File: src/rtl/lcd_cmd_fifo.sv
// Command/data queue feeding LCDCONTROL: circular buffer preloaded with the LCD init
// sequence at reset, producer backpressure, and optional hardware line-wrap insertion.
module lcd_cmd_fifo #(
  parameter int unsigned DEPTH     = 32,
  parameter int unsigned NUM_INIT  = 5,
  parameter logic [71:0] INIT_SEQ  = {27'h0, 9'h080, 9'h006, 9'h001, 9'h00c, 9'h038},
  parameter int unsigned COLS      = 16,
  parameter bit          AUTO_WRAP = 1'b1
) (
  input  logic                     clk,
  input  logic                     rst_n,
  input  logic                     wr_en,
  input  logic                     wr_rs,
  input  logic [7:0]               wr_data,
  output logic                     wr_wait,
  input  logic                     lcd_status,
  output logic                     lcd_write,
  output logic [8:0]               lcd_wrdata,
  output logic [$clog2(DEPTH):0]   count,
  output logic                     overflow,
  input  logic                     clr_ovf
);

  localparam int unsigned PtrW  = $clog2(DEPTH);
  localparam int unsigned CntW  = PtrW + 1;
  localparam int unsigned ColW  = $clog2(COLS + 1);
  localparam int unsigned InitW = 9 * DEPTH;
  localparam logic [InitW-1:0] InitPad = InitW'(INIT_SEQ);

  logic [8:0]      mem_q [DEPTH];
  logic [PtrW-1:0] rd_ptr_q, rd_ptr_d;
  logic [PtrW-1:0] wr_ptr_q, wr_ptr_d;
  logic [CntW-1:0] count_q, count_d;
  logic            lcd_write_q, lcd_write_d;
  logic [8:0]      lcd_wrdata_q, lcd_wrdata_d;
  logic            overflow_q, overflow_d;
  logic [ColW-1:0] col_q, col_d;
  logic            line_q, line_d;
  logic            wrap_pend_q, wrap_pend_d;

  logic       busy, pop, full, space;
  logic       wrap_ins, accept, drop, push;
  logic [8:0] push_data;

  always_comb begin
    busy      = lcd_status | lcd_write_q;
    pop       = (count_q != '0) && !busy;
    full      = (count_q == CntW'(DEPTH));
    // A same-cycle pop frees a slot, so a push against a full queue still lands.
    space     = !full || pop;
    wrap_ins  = wrap_pend_q && space;
    accept    = wr_en && !wrap_pend_q && space;
    drop      = wr_en && !accept;
    push      = wrap_ins || accept;
    push_data = wrap_ins ? (line_q ? 9'h080 : 9'h0c0) : {wr_rs, wr_data};

    rd_ptr_d     = pop  ? rd_ptr_q + PtrW'(1) : rd_ptr_q;
    wr_ptr_d     = push ? wr_ptr_q + PtrW'(1) : wr_ptr_q;
    count_d      = count_q + CntW'(push) - CntW'(pop);
    lcd_write_d  = pop;
    lcd_wrdata_d = pop ? mem_q[rd_ptr_q] : lcd_wrdata_q;

    if (drop) begin
      overflow_d = 1'b1;
    end else if (clr_ovf) begin
      overflow_d = 1'b0;
    end else begin
      overflow_d = overflow_q;
    end
  end

  // Cursor follows only what actually enters the queue.
  always_comb begin
    col_d       = col_q;
    line_d      = line_q;
    wrap_pend_d = wrap_pend_q;
    if (AUTO_WRAP) begin
      if (wrap_ins) begin
        col_d       = '0;
        line_d      = ~line_q;
        wrap_pend_d = 1'b0;
      end else if (accept) begin
        if (wr_rs) begin
          col_d = col_q + ColW'(1);
          if (col_q == ColW'(COLS - 1)) begin
            wrap_pend_d = 1'b1;
          end
        end else if (wr_data == 8'h01 || wr_data == 8'h02) begin
          col_d  = '0;
          line_d = 1'b0;
        end else if (wr_data[7]) begin
          line_d = wr_data[6];
          if (32'(wr_data[5:0]) >= COLS) begin
            col_d = ColW'(COLS - 1);
          end else begin
            col_d = ColW'(wr_data[5:0]);
          end
        end
      end
    end
  end

  always_ff @(posedge clk or negedge rst_n) begin
    if (!rst_n) begin
      for (int i = 0; i < int'(DEPTH); i++) begin
        mem_q[i] <= (i < int'(NUM_INIT)) ? InitPad[9*i +: 9] : 9'h000;
      end
    end else if (push) begin
      mem_q[wr_ptr_q] <= push_data;
    end
  end

  always_ff @(posedge clk or negedge rst_n) begin
    if (!rst_n) begin
      rd_ptr_q     <= '0;
      wr_ptr_q     <= PtrW'(NUM_INIT);
      count_q      <= CntW'(NUM_INIT);
      lcd_write_q  <= 1'b0;
      lcd_wrdata_q <= '0;
      overflow_q   <= 1'b0;
      col_q        <= '0;
      line_q       <= 1'b0;
      wrap_pend_q  <= 1'b0;
    end else begin
      rd_ptr_q     <= rd_ptr_d;
      wr_ptr_q     <= wr_ptr_d;
      count_q      <= count_d;
      lcd_write_q  <= lcd_write_d;
      lcd_wrdata_q <= lcd_wrdata_d;
      overflow_q   <= overflow_d;
      col_q        <= col_d;
      line_q       <= line_d;
      wrap_pend_q  <= wrap_pend_d;
    end
  end

  assign wr_wait    = full | wrap_pend_q;
  assign lcd_write  = lcd_write_q;
  assign lcd_wrdata = lcd_wrdata_q;
  assign count      = count_q;
  assign overflow   = overflow_q;

endmodule

File: config.mk
export PLATFORM = asap7
export DESIGN_NAME = lcd_cmd_fifo
export DESIGN_NICKNAME = d
export VERILOG_FILES = /design/src/rtl/lcd_cmd_fifo.sv
export SDC_FILE = /design/constraint.sdc
export NUM_CORES = 1
export LEC_CHECK = 0
export ABC_AREA = 1
export BUFFER_PORTS_ARGS = -buffer_cell BUFx2_ASAP7_75t_R
export CAP_MARGIN = 20
export CORE_UTILIZATION = 55
export CORNER = TC
export DETAILED_ROUTE_END_ITERATION = 12
export PLACE_DENSITY_LB_ADDON = 0.1
export SLEW_MARGIN = 40
export SYNTH_ARGS = -nofsm -noshare
export SYNTH_HDL_FRONTEND = slang
export SYNTH_SLANG_ARGS = --single-unit
File: constraint.sdc
# times in ps, capacitances in fF
create_clock -name clk -period 740 [get_ports clk]
set_clock_uncertainty 5 [all_clocks]
set_input_delay 37 -clock clk [delete_from_list [all_inputs] [get_ports clk]]
set_output_delay 37 -clock clk [all_outputs]
set_load 2 [all_outputs]
==> results of run 1 <==
==> final cells by class <==
cell class	count	area, sq um
Tap cell	160	4.67
Inverter	177	7.83
Tie cell	322	14.1
Timing Repair Buffer	106	13.7
Clock buffer	30	7.33
Sequential cell	322	122
Fill cell	2477	182
Multi-Input combinational cell	1190	119
Clock inverter	3	0.365
==> tightest hold or removal path: stages <==
cell and delay [ps]:
BUFx2 17, NOR2x2 11, NAND2x1 17, NAND3x1 13
AO21x1 21
==> cell families (layout without fill, tap and decap cells) <==
family          Yosys count  count (layout)  share of synthesized area (%)
simple gates            377             377                           13.5
xor+xnor                 20              20                           1.22
compound gates          792             792                           30.5
buf+inv                 335             316                           8.28
other cells               1             322                         0.0166
flops                   322             322                           46.4
fa+ha+maj                 1               1                         0.0776
==> power by group <==
part | switching (mW) | total [mW] | internal [mW]
Combinational | 0.805 | 1.47 | 0.666
Clock | 0.185 | 0.393 | 0.208
Sequential | 0.137 | 0.978 | 0.841
==> flip-flops by register name (all words and copies together), names as in the netlist <==
signal and count:
rd_ptr_q 5, overflow 1, wrap_pend_q 1, lcd_wrdata 9, wr_ptr_q 5, line_q 1, col_q 5, count 6
mem_q 288, lcd_write 1
==> synth_stat cells (6+ instances only) <==
master       number  area [sq um]
AO21x2           16          1.63
AOI21x1          59          6.88
OA21x2           97          9.90
BUFx6f            6         0.875
BUFx2           101          7.36
OAI22x1          10          1.46
BUFx4f            6         0.700
AND3x1           54          4.72
OA211x2           9          1.05
BUFx3            36          3.15
INVx1           173          7.57
AOI22x1          17          2.48
AOI211x1         12          2.10
DFFASRHQNx1     322           122
AO21x1          410          35.9
NAND2x2          30          4.37
NOR2x1          197          17.2
AND2x2           23          2.01
BUFx12f           6          1.57
XOR2x2           18          2.89
OR3x1             6         0.525
NAND2x1          53          4.64
OAI21x1         161          18.8
==> routing by layer <==
metal	up-vias	wire length (microns)	track usage, %	part of all wire, %
M1	6388	-	-	-
M2	10352	2190	32.1	37
M3	1119	2950	25.5	51
M4	78	601	1.54	10
M5	2	95	1.39	1.6
M6	0	1	0	0.017
M7	-	0	0	0
==> how the worst max path moves through the flow <==
stage	from	end	cells after the start
finish	count[1]	mem_q[146]	7
global route	count[1]	mem_q[179]	8
CTS	count[1]	mem_q[152]	7
detailed placement	count[1]	mem_q[152]	7
global placement	count[1]	mem_q[240]	9
floorplan	count[1]	count[4]	11
==> per-stage QoR <==
stage	instances	setup slack [ps]	instance area (sq um)	total power, mW
after floorplan	2169	327	277	2.25
after global placement	2230	269	273	2.39
after detailed placement	2255	265	278	2.42
after CTS	2302	260	286	2.81
after global routing	2310	237	289	2.93
final	2310	255	289	2.84
==> flow_metrics.env, run 1 <==
export IMPL_cts_tree="built"
export IMPL_setup_tns_ps=0
export IMPL_vias=17939
export IMPL_dr_first_iter_drc_count=488
export IMPL_layout_drive_gt1_share_pct=16.1
export IMPL_yosysWarnings=1
export IMPL_die_h_microns=23.9
export IMPL_drv_slew=0
export IMPL_crit_family="simple AND/OR/NAND/NOR gates"
export IMPL_post_route_drc_count=0
export IMPL_core_area_sq_um=471
export IMPL_routedWlPerCell_microns=2.52
export IMPL_antenna_cells=0
export IMPL_final_nets=2153
export IMPL_postCtsSetupBuffers=0
export IMPL_synth_seq_cells=322
export IMPL_ys_seq_area_share_pct=46.4
export IMPL_grt_max_degree=114
export IMPL_grt_pass1_wl_mm=8.93
export IMPL_syn_area_per_cell_sq_um=0.142
export IMPL_cts_num_sinks=322
export IMPL_fin_crit_sh_pct=65.5
export IMPL_hold_end="line_q"
export IMPL_synthDistinctLibCells=37
export IMPL_crit_path_max_incr_delay_ps=99
export IMPL_worstSetupPathType="reg -> reg"
export IMPL_end_kind="flip-flop"
export IMPL_timing_rr_start="count[1]"
export IMPL_routed_via_density=7.77
export IMPL_layout_commonest_cell="AO21x1"
export IMPL_reg2reg_slack_ps=255
export IMPL_drt_wl_total_mm=5.83
export IMPL_grt_usage_pct=12.3
export IMPL_cp_slowest_cell="DFFASRHQNx1"
export IMPL_netlist_area_sq_um=263
export IMPL_clock_latency_ps=90
export IMPL_rows=80
export IMPL_holdPathStages=5
export IMPL_io_buffers=31
export IMPL_grt_pass1_vias=15640
export IMPL_worstPathRequired_ps=797
export IMPL_start_util_pct=55.8
export IMPL_fp_dieArea_sq_um=570
export IMPL_async_flop_share_pct=100
export IMPL_layout_common_cells="AO21x1, DFFASRHQNx1, TIEHIx1, NOR2x1, INVx1"
export IMPL_path_cells="NAND2x2 > NOR3x1 > AOI22x1 > AND3x2 > BUFx3 > NAND2x1 > OAI21x1"
export IMPL_finalCriticalPeriod_ps=485
export IMPL_peakVddDrop_uv=4990
export IMPL_htreeDepth=1
export IMPL_tightest_slew_ps=174
export IMPL_synth_top_flop_cell="DFFASRHQNx1"
export IMPL_reg2reg_to="mem_q[146]"
export IMPL_rsz0062_at_grt="false"
export IMPL_cp_arrival_ps=542
export IMPL_hold_viol=0
export IMPL_hold_path_class="in -> reg"
export IMPL_layout_area_overhead_vs_synth_pct=9.93
export IMPL_cts_root_buf="BUFx8"
export IMPL_cts_path_max_buffers=3
export IMPL_io_pins=32
export IMPL_p_per_area_nw_per_um2=9830
export IMPL_status="finished, final reports clean"
export IMPL_holdWs_ps=5.89
export IMPL_post_route_util_pct=61.4
export IMPL_dpl_hpwl_mm=3.69
export IMPL_start_kind="flip-flop"
export IMPL_place_congestion=0.556
export IMPL_cts_hold_fix_buffers=14
export IMPL_syn_inst=1848
export IMPL_max_slew_margin_pct=45.5
export IMPL_maxCapViolCount=0
export IMPL_critical_path_max_fanout=21
export IMPL_fmax_mhz=2060
export IMPL_die_x_microns=23.9
export IMPL_cts_inserted_buffers=19
export IMPL_min_from="wr_data[7]"
export IMPL_setup_viol=0
export IMPL_firstDrtPassIters=6
export IMPL_r2r_cells=7
export IMPL_clkSlewWorstSetupHoldPaths_ps=19
export IMPL_power_leakage_nw=189
export IMPL_cp_num_buf_inv=1
export IMPL_overflow=0
export IMPL_drtAntennaViolNets=0
No activity file was read; power rests on OpenSTA's default activity.
==> run 2, diff against run 1 <==
- clock period: 740 -> 430 ps (I/O delays scaled with it)
==> run 2 against run 1 <==
  * The flow now finishes with violations (slew limit, setup timing)
  * Core utilization fell by 0.53 points
  * Final area fell by 0.87%
  * Clock power rose by 69%
  * Global-route usage fell by 0.067 points
  * Sequential cell count did not move
  * Combinational power rose by 69%
  * Sequential power rose by 71%
  * Critical path type unchanged
  * Critical endpoint is now lcd_wrdata[7]
==> flow_metrics.env, run 2 (synthesis gave the netlist of run 1 again) <==
export IMPL_rsz0062_at_grt="false"
export IMPL_tightest_slew_ps=917
export IMPL_rows=80
export IMPL_design_power_total_mw=4.82
export IMPL_power_leakage_nw=184
export IMPL_antenna_cells=0
export IMPL_routed_wl_m4_microns=615
export IMPL_postCtsSetupBuffers=0
export IMPL_drtAntennaViolNets=0
export IMPL_fp_dieArea_sq_um=570
export IMPL_path_cells="BUFx24 > AND2x2 > OAI22x1 > OA21x2 > OA21x2 > OAI21x1 > OAI21x1"
export IMPL_wl_m2_mm=2.09
export IMPL_fin_ws_ps=-260
export IMPL_die_h_microns=23.9
export IMPL_holdWs_ps=1.80
export IMPL_final_nets=2162
export IMPL_cp_slowest_cell="AND2x2"
export IMPL_place_ws_ps=17.8
export IMPL_violations="slew limit, setup timing"
export IMPL_cts_path_max_buffers=3
export IMPL_routedWlPerCell_microns=2.47
export IMPL_grt_usage_pct=12.3
export IMPL_finalCriticalPeriod_ps=690
export IMPL_layout_commonest_cell="AO21x1"
export IMPL_end_kind="flip-flop"
export IMPL_fin_crit_sh_pct=160
export IMPL_dr_first_iter_drc_count=419
export IMPL_crit_family="simple AND/OR/NAND/NOR gates"
export IMPL_p_per_area_nw_per_um2=16800
export IMPL_io_pins=32
export IMPL_grt_max_degree=212
export IMPL_peakVddDrop_uv=10500
export IMPL_max_slew_margin_pct=-186
export IMPL_drv_slew=164
export IMPL_worstSetupPathType="reg -> reg"
export IMPL_hold_viol=0
export IMPL_vias=17917
export IMPL_grt_pass1_wl_mm=8.92
export IMPL_largest_reg_flops=288
export IMPL_worstPathRequired_ps=491
export IMPL_grt_pass1_vias=16011
export IMPL_crit_path_max_incr_delay_ps=146
export IMPL_clkSlewWorstSetupHoldPaths_ps=17
export IMPL_clock_latency_ps=91
export IMPL_layout_common_cells="AO21x1, DFFASRHQNx1, TIEHIx1, NOR2x1, INVx1"
export IMPL_overflow=0
export IMPL_post_route_drc_count=0
export IMPL_routed_via_density=7.73
export IMPL_start_kind="flip-flop"
export IMPL_dpl_hpwl_mm=3.60
export IMPL_cts_tree="built"
export IMPL_hold_path_class="in -> async"
export IMPL_status="finished, violations left"
export IMPL_htreeDepth=1
export IMPL_layout_drive_gt1_share_pct=16.5
export IMPL_io_buffers=31
export IMPL_layout_area_overhead_vs_synth_pct=8.98
export IMPL_firstDrtPassIters=5
export IMPL_cts_root_buf="BUFx8"
export IMPL_die_x_microns=23.9
export IMPL_fmax_mhz=1450
export IMPL_critical_path_max_fanout=211
export IMPL_cp_num_buf_inv=1
export IMPL_dr_wl_m3_mm=2.93
export IMPL_maxCapViolCount=0
export IMPL_cts_num_sinks=322
export IMPL_setup_viol=9
export IMPL_drt_wl_total_mm=5.73
export IMPL_post_route_util_pct=60.8
export IMPL_start_util_pct=55.8
export IMPL_cts_inserted_buffers=19
export IMPL_cp_arrival_ps=750
export IMPL_place_congestion=0.573
export IMPL_regMostFlops="mem_q"
export IMPL_core_area_sq_um=471
run 2: cell types whose count changed in the layout (fill, tap and decap cells not counted), moves of 2 or more:
cell / change
BUFx6f: -3
BUFx2: +7
BUFx24: -5
BUFx8: -5
INVx3: +2
BUFx12: -3
BUFx4f: -6
BUFx3: +23
run 2: through the flow:
step | instance area [sq um] | std cells | setup TNS, ps
after global placement | 277 | 2262 | 0
after detailed placement | 277 | 2263 | 0
final | 287 | 2319 | -2245
after floorplan | 277 | 2169 | 0
after CTS | 287 | 2319 | 0
after global routing | 287 | 2319 | 0
run 2: power by group:
group	switching, mW	leakage [nW]	internal [mW]	total (mW)
registers	0.225	56.6	1.45	1.67
clock network	0.313	11.4	0.353	0.666
logic	1.37	116	1.11	2.48
total	1.91	184	2.92	4.82
run 2: repair_timing:
item,CTS,global route
hold buffers,23,0
gates resized for setup,0,1
setup endpoints to repair,0,3
endpoints found under the hold margin,173,0
run 2: cell type report:
type                       instances  area [sq um]
tie                              322          14.1
clock buffer                      29          7.25
tap                              160          4.67
multi-input combinational       1190           119
sequential                       322           122
timing repair buffer             115          11.3
clock inverter                     4         0.292
fill                            2515           185
inverter                         177          7.83
run 2: final timing paths:
path / from / end / slack, ps / cells past startpoint
worst min-delay path: rst_n / mem_q[86] / 2 / 5
worst max-delay path: rd_ptr_q[0] / lcd_wrdata[7] / -260 / 7
worst min register to register: mem_q[111] / mem_q[111] / 51 / 1
max in group asynchronous: rst_n / mem_q[243] / 297 / 6
worst max register to register: rd_ptr_q[0] / lcd_wrdata[7] / -260 / 7
min in group clk: wr_en / overflow / 8 / 6
run 2: per-layer routing:
metal  share of wire (%)  vias to the layer above  global-route usage (%)
M1                     -                     6405                       -
M2                    36                    10347                    30.7
M3                    51                     1085                    26.0
M4                    11                       80                    1.60
M5                   1.6                        0                    1.61
M6                     0                        0                       0
M7                     0                        -                       0
run 2: tightest hold or removal path: stages:
cell	delay, ps
BUFx2	13
BUFx2	16
BUFx2	16
BUFx8	24
BUFx24	30
==> run 3, diff against run 2 <==
- clock period: 430 -> 820 ps (I/O delays scaled with it)
==> run 3 against run 2 <==
  * The flow now finishes without violations
  * Wire length rose by 3.4%
  * Sequential cell count unchanged
  * Largest cell class unchanged
  * Sequential power fell by 47%
  * Critical path depth is 1 higher
  * Non-clock buffer count down 5
  * Die area did not move
  * Clock power is 46% lower
  * Largest power group unchanged
  * Count of clock-buffer cells in the layout rose by 2
  * Register-to-register slack improved by 560 ps
  * Cell count down 0.17%
==> flow_metrics.env, run 3 (synthesis gave the netlist of run 1 again) <==
export IMPL_layout_drive_gt1_share_pct=16.3
export IMPL_rsz0062_at_grt="false"
export IMPL_place_ws_ps=316
export IMPL_cts_root_buf="BUFx8"
export IMPL_fmax_mhz=1930
export IMPL_drv_slew=0
export IMPL_clock_latency_ps=94
export IMPL_cp_slowest_cell="AND3x1"
export IMPL_holdWs_ps=6.60
export IMPL_largest_reg_flops=288
export IMPL_routedWlPerCell_microns=2.56
export IMPL_antenna_cells=0
export IMPL_min_from="wr_en"
export IMPL_r2r_cells=8
export IMPL_wl_m2_mm=2.18
export IMPL_fin_crit_sh_pct=63.0
export IMPL_overflow=0
export IMPL_rows=80
export IMPL_place_congestion=0.593
export IMPL_reg2reg_to="mem_q[156]"
export IMPL_grt_pass1_vias=15700
export IMPL_end_kind="flip-flop"
export IMPL_setup_tns_ps=0
export IMPL_reg2reg_slack_ps=303
export IMPL_fillers=2527
export IMPL_cts_inserted_buffers=19
export IMPL_grt_pass1_wl_mm=9.04
export IMPL_regMostFlops="mem_q"
export IMPL_firstDrtPassIters=4
export IMPL_cts_num_sinks=322
export IMPL_drt_wl_total_mm=5.92
export IMPL_dpl_hpwl_mm=3.86
export IMPL_routed_via_density=7.88
export IMPL_cp_arrival_ps=580
export IMPL_cts_path_max_buffers=3
export IMPL_path_cells="NAND2x2 > NOR3x1 > AOI22x1 > AND3x1 > BUFx6f > NAND2x2 > NOR2x1 > AO21x1"
export IMPL_critical_path_max_fanout=36
export IMPL_worstPathRequired_ps=883
export IMPL_die_x_microns=23.9
export IMPL_setup_viol=0
export IMPL_grt_max_degree=108
export IMPL_tightest_slew_ps=202
export IMPL_holdPathStages=5
export IMPL_dr_wl_m3_mm=3.00
export IMPL_p_per_area_nw_per_um2=8940
export IMPL_layout_commonest_cell="AO21x1"
export IMPL_htreeDepth=1
export IMPL_max_slew_margin_pct=37.0
export IMPL_fp_dieArea_sq_um=570
export IMPL_status="finished, final reports clean"
export IMPL_hold_viol=0
export IMPL_hold_end="overflow"
export IMPL_io_buffers=31
export IMPL_dp_cells=2258
export IMPL_peakVddDrop_uv=5260
export IMPL_power_leakage_nw=190
export IMPL_cts_tree="built"
export IMPL_die_h_microns=23.9
export IMPL_layout_area_overhead_vs_synth_pct=10.2
export IMPL_drtAntennaViolNets=0
export IMPL_io_pins=32
export IMPL_timing_rr_start="count[1]"
export IMPL_grt_usage_pct=12.5
export IMPL_routed_wl_m4_microns=664
export IMPL_fin_ws_ps=303
export IMPL_vias=18233
export IMPL_hold_path_class="in -> reg"
export IMPL_final_nets=2157
export IMPL_worstSetupPathType="reg -> reg"
export IMPL_layout_common_cells="AO21x1, DFFASRHQNx1, TIEHIx1, NOR2x1, INVx1"
export IMPL_clkSlewWorstSetupHoldPaths_ps=16
export IMPL_crit_top_cell="NAND2x2"
export IMPL_start_util_pct=55.8
export IMPL_dr_first_iter_drc_count=505
export IMPL_start_kind="flip-flop"
export IMPL_maxCapViolCount=0
export IMPL_post_route_drc_count=0
export IMPL_finalCriticalPeriod_ps=517
export IMPL_core_area_sq_um=471
export IMPL_layoutNonFillerInstCount=2315
export IMPL_crit_path_max_incr_delay_ps=106
-- run 3: cell count changes in the layout (fill, tap and decap cells not counted), sizes merged --
cell / change
INV: -1
BUF: -3
-- run 3: timing repair --
item / in CTS / in global routing
setup buffers: 0 / 0
hold buffers: 15 / 0
endpoints found under the hold margin: 97 / 0
-- run 3: area by class of cell --
type	instances	area (sq um)	area share, %
clock buffers	31	7.57	2.61
clock inverters	3	0.350	0.121
inverters	177	7.83	2.70
multi-input cells	1190	119	41.1
flip-flops and latches	322	122	42.1
well taps	160	4.67	1.61
tie cells	322	14.1	4.86
repair buffers	110	14.1	4.86
-- run 3: critical path: cells and delay by family, from the launching register on --
family	cells	cell delay [ps]
and+or+nand+nor	5	234
DFF	1	99
AOI/OAI and AO/OA	2	74
buffers and inverters	1	61
-- run 3: how the worst max path moves through the flow --
stage	start	to	slack [ps]	cells past startpoint
finish	count[1]	mem_q[156]	303	8
global route	count[1]	mem_q[155]	289	8
CTS	count[1]	mem_q[156]	312	8
detailed placement	count[1]	mem_q[153]	316	8
global placement	count[1]	mem_q[286]	304	8
floorplan	count[1]	count[4]	407	11
-- run 3: where the power goes --
part	internal, mW	total, mW	switching, mW
logic	0.611	1.34	0.733
clock network	0.193	0.360	0.167
registers	0.759	0.887	0.127
total	1.56	2.59	1.03
-- run 3: metrics by stage --
stage          cell area (sq um)  util [%]  power (mW)
3_3_place_gp                 273      57.8        2.16
2_1_floorplan                277         -        2.03
5_1_grt                      290      61.5        2.68
6_report                     290      61.5        2.59
4_1_cts                      287      61.0        2.56
3_5_place_dp                 278      59.1        2.20
-- run 3: layer usage --
metal  track usage [%]  part of all wire, %  vias to the layer above
M1                   -                    -                     6396
M7                   0                    0                        -
M2                31.9                   37                    10522
M3                26.1                   51                     1241
M4                1.88                   11                       74
M5                1.50                  1.3                        0
M6                   0                    0                        0
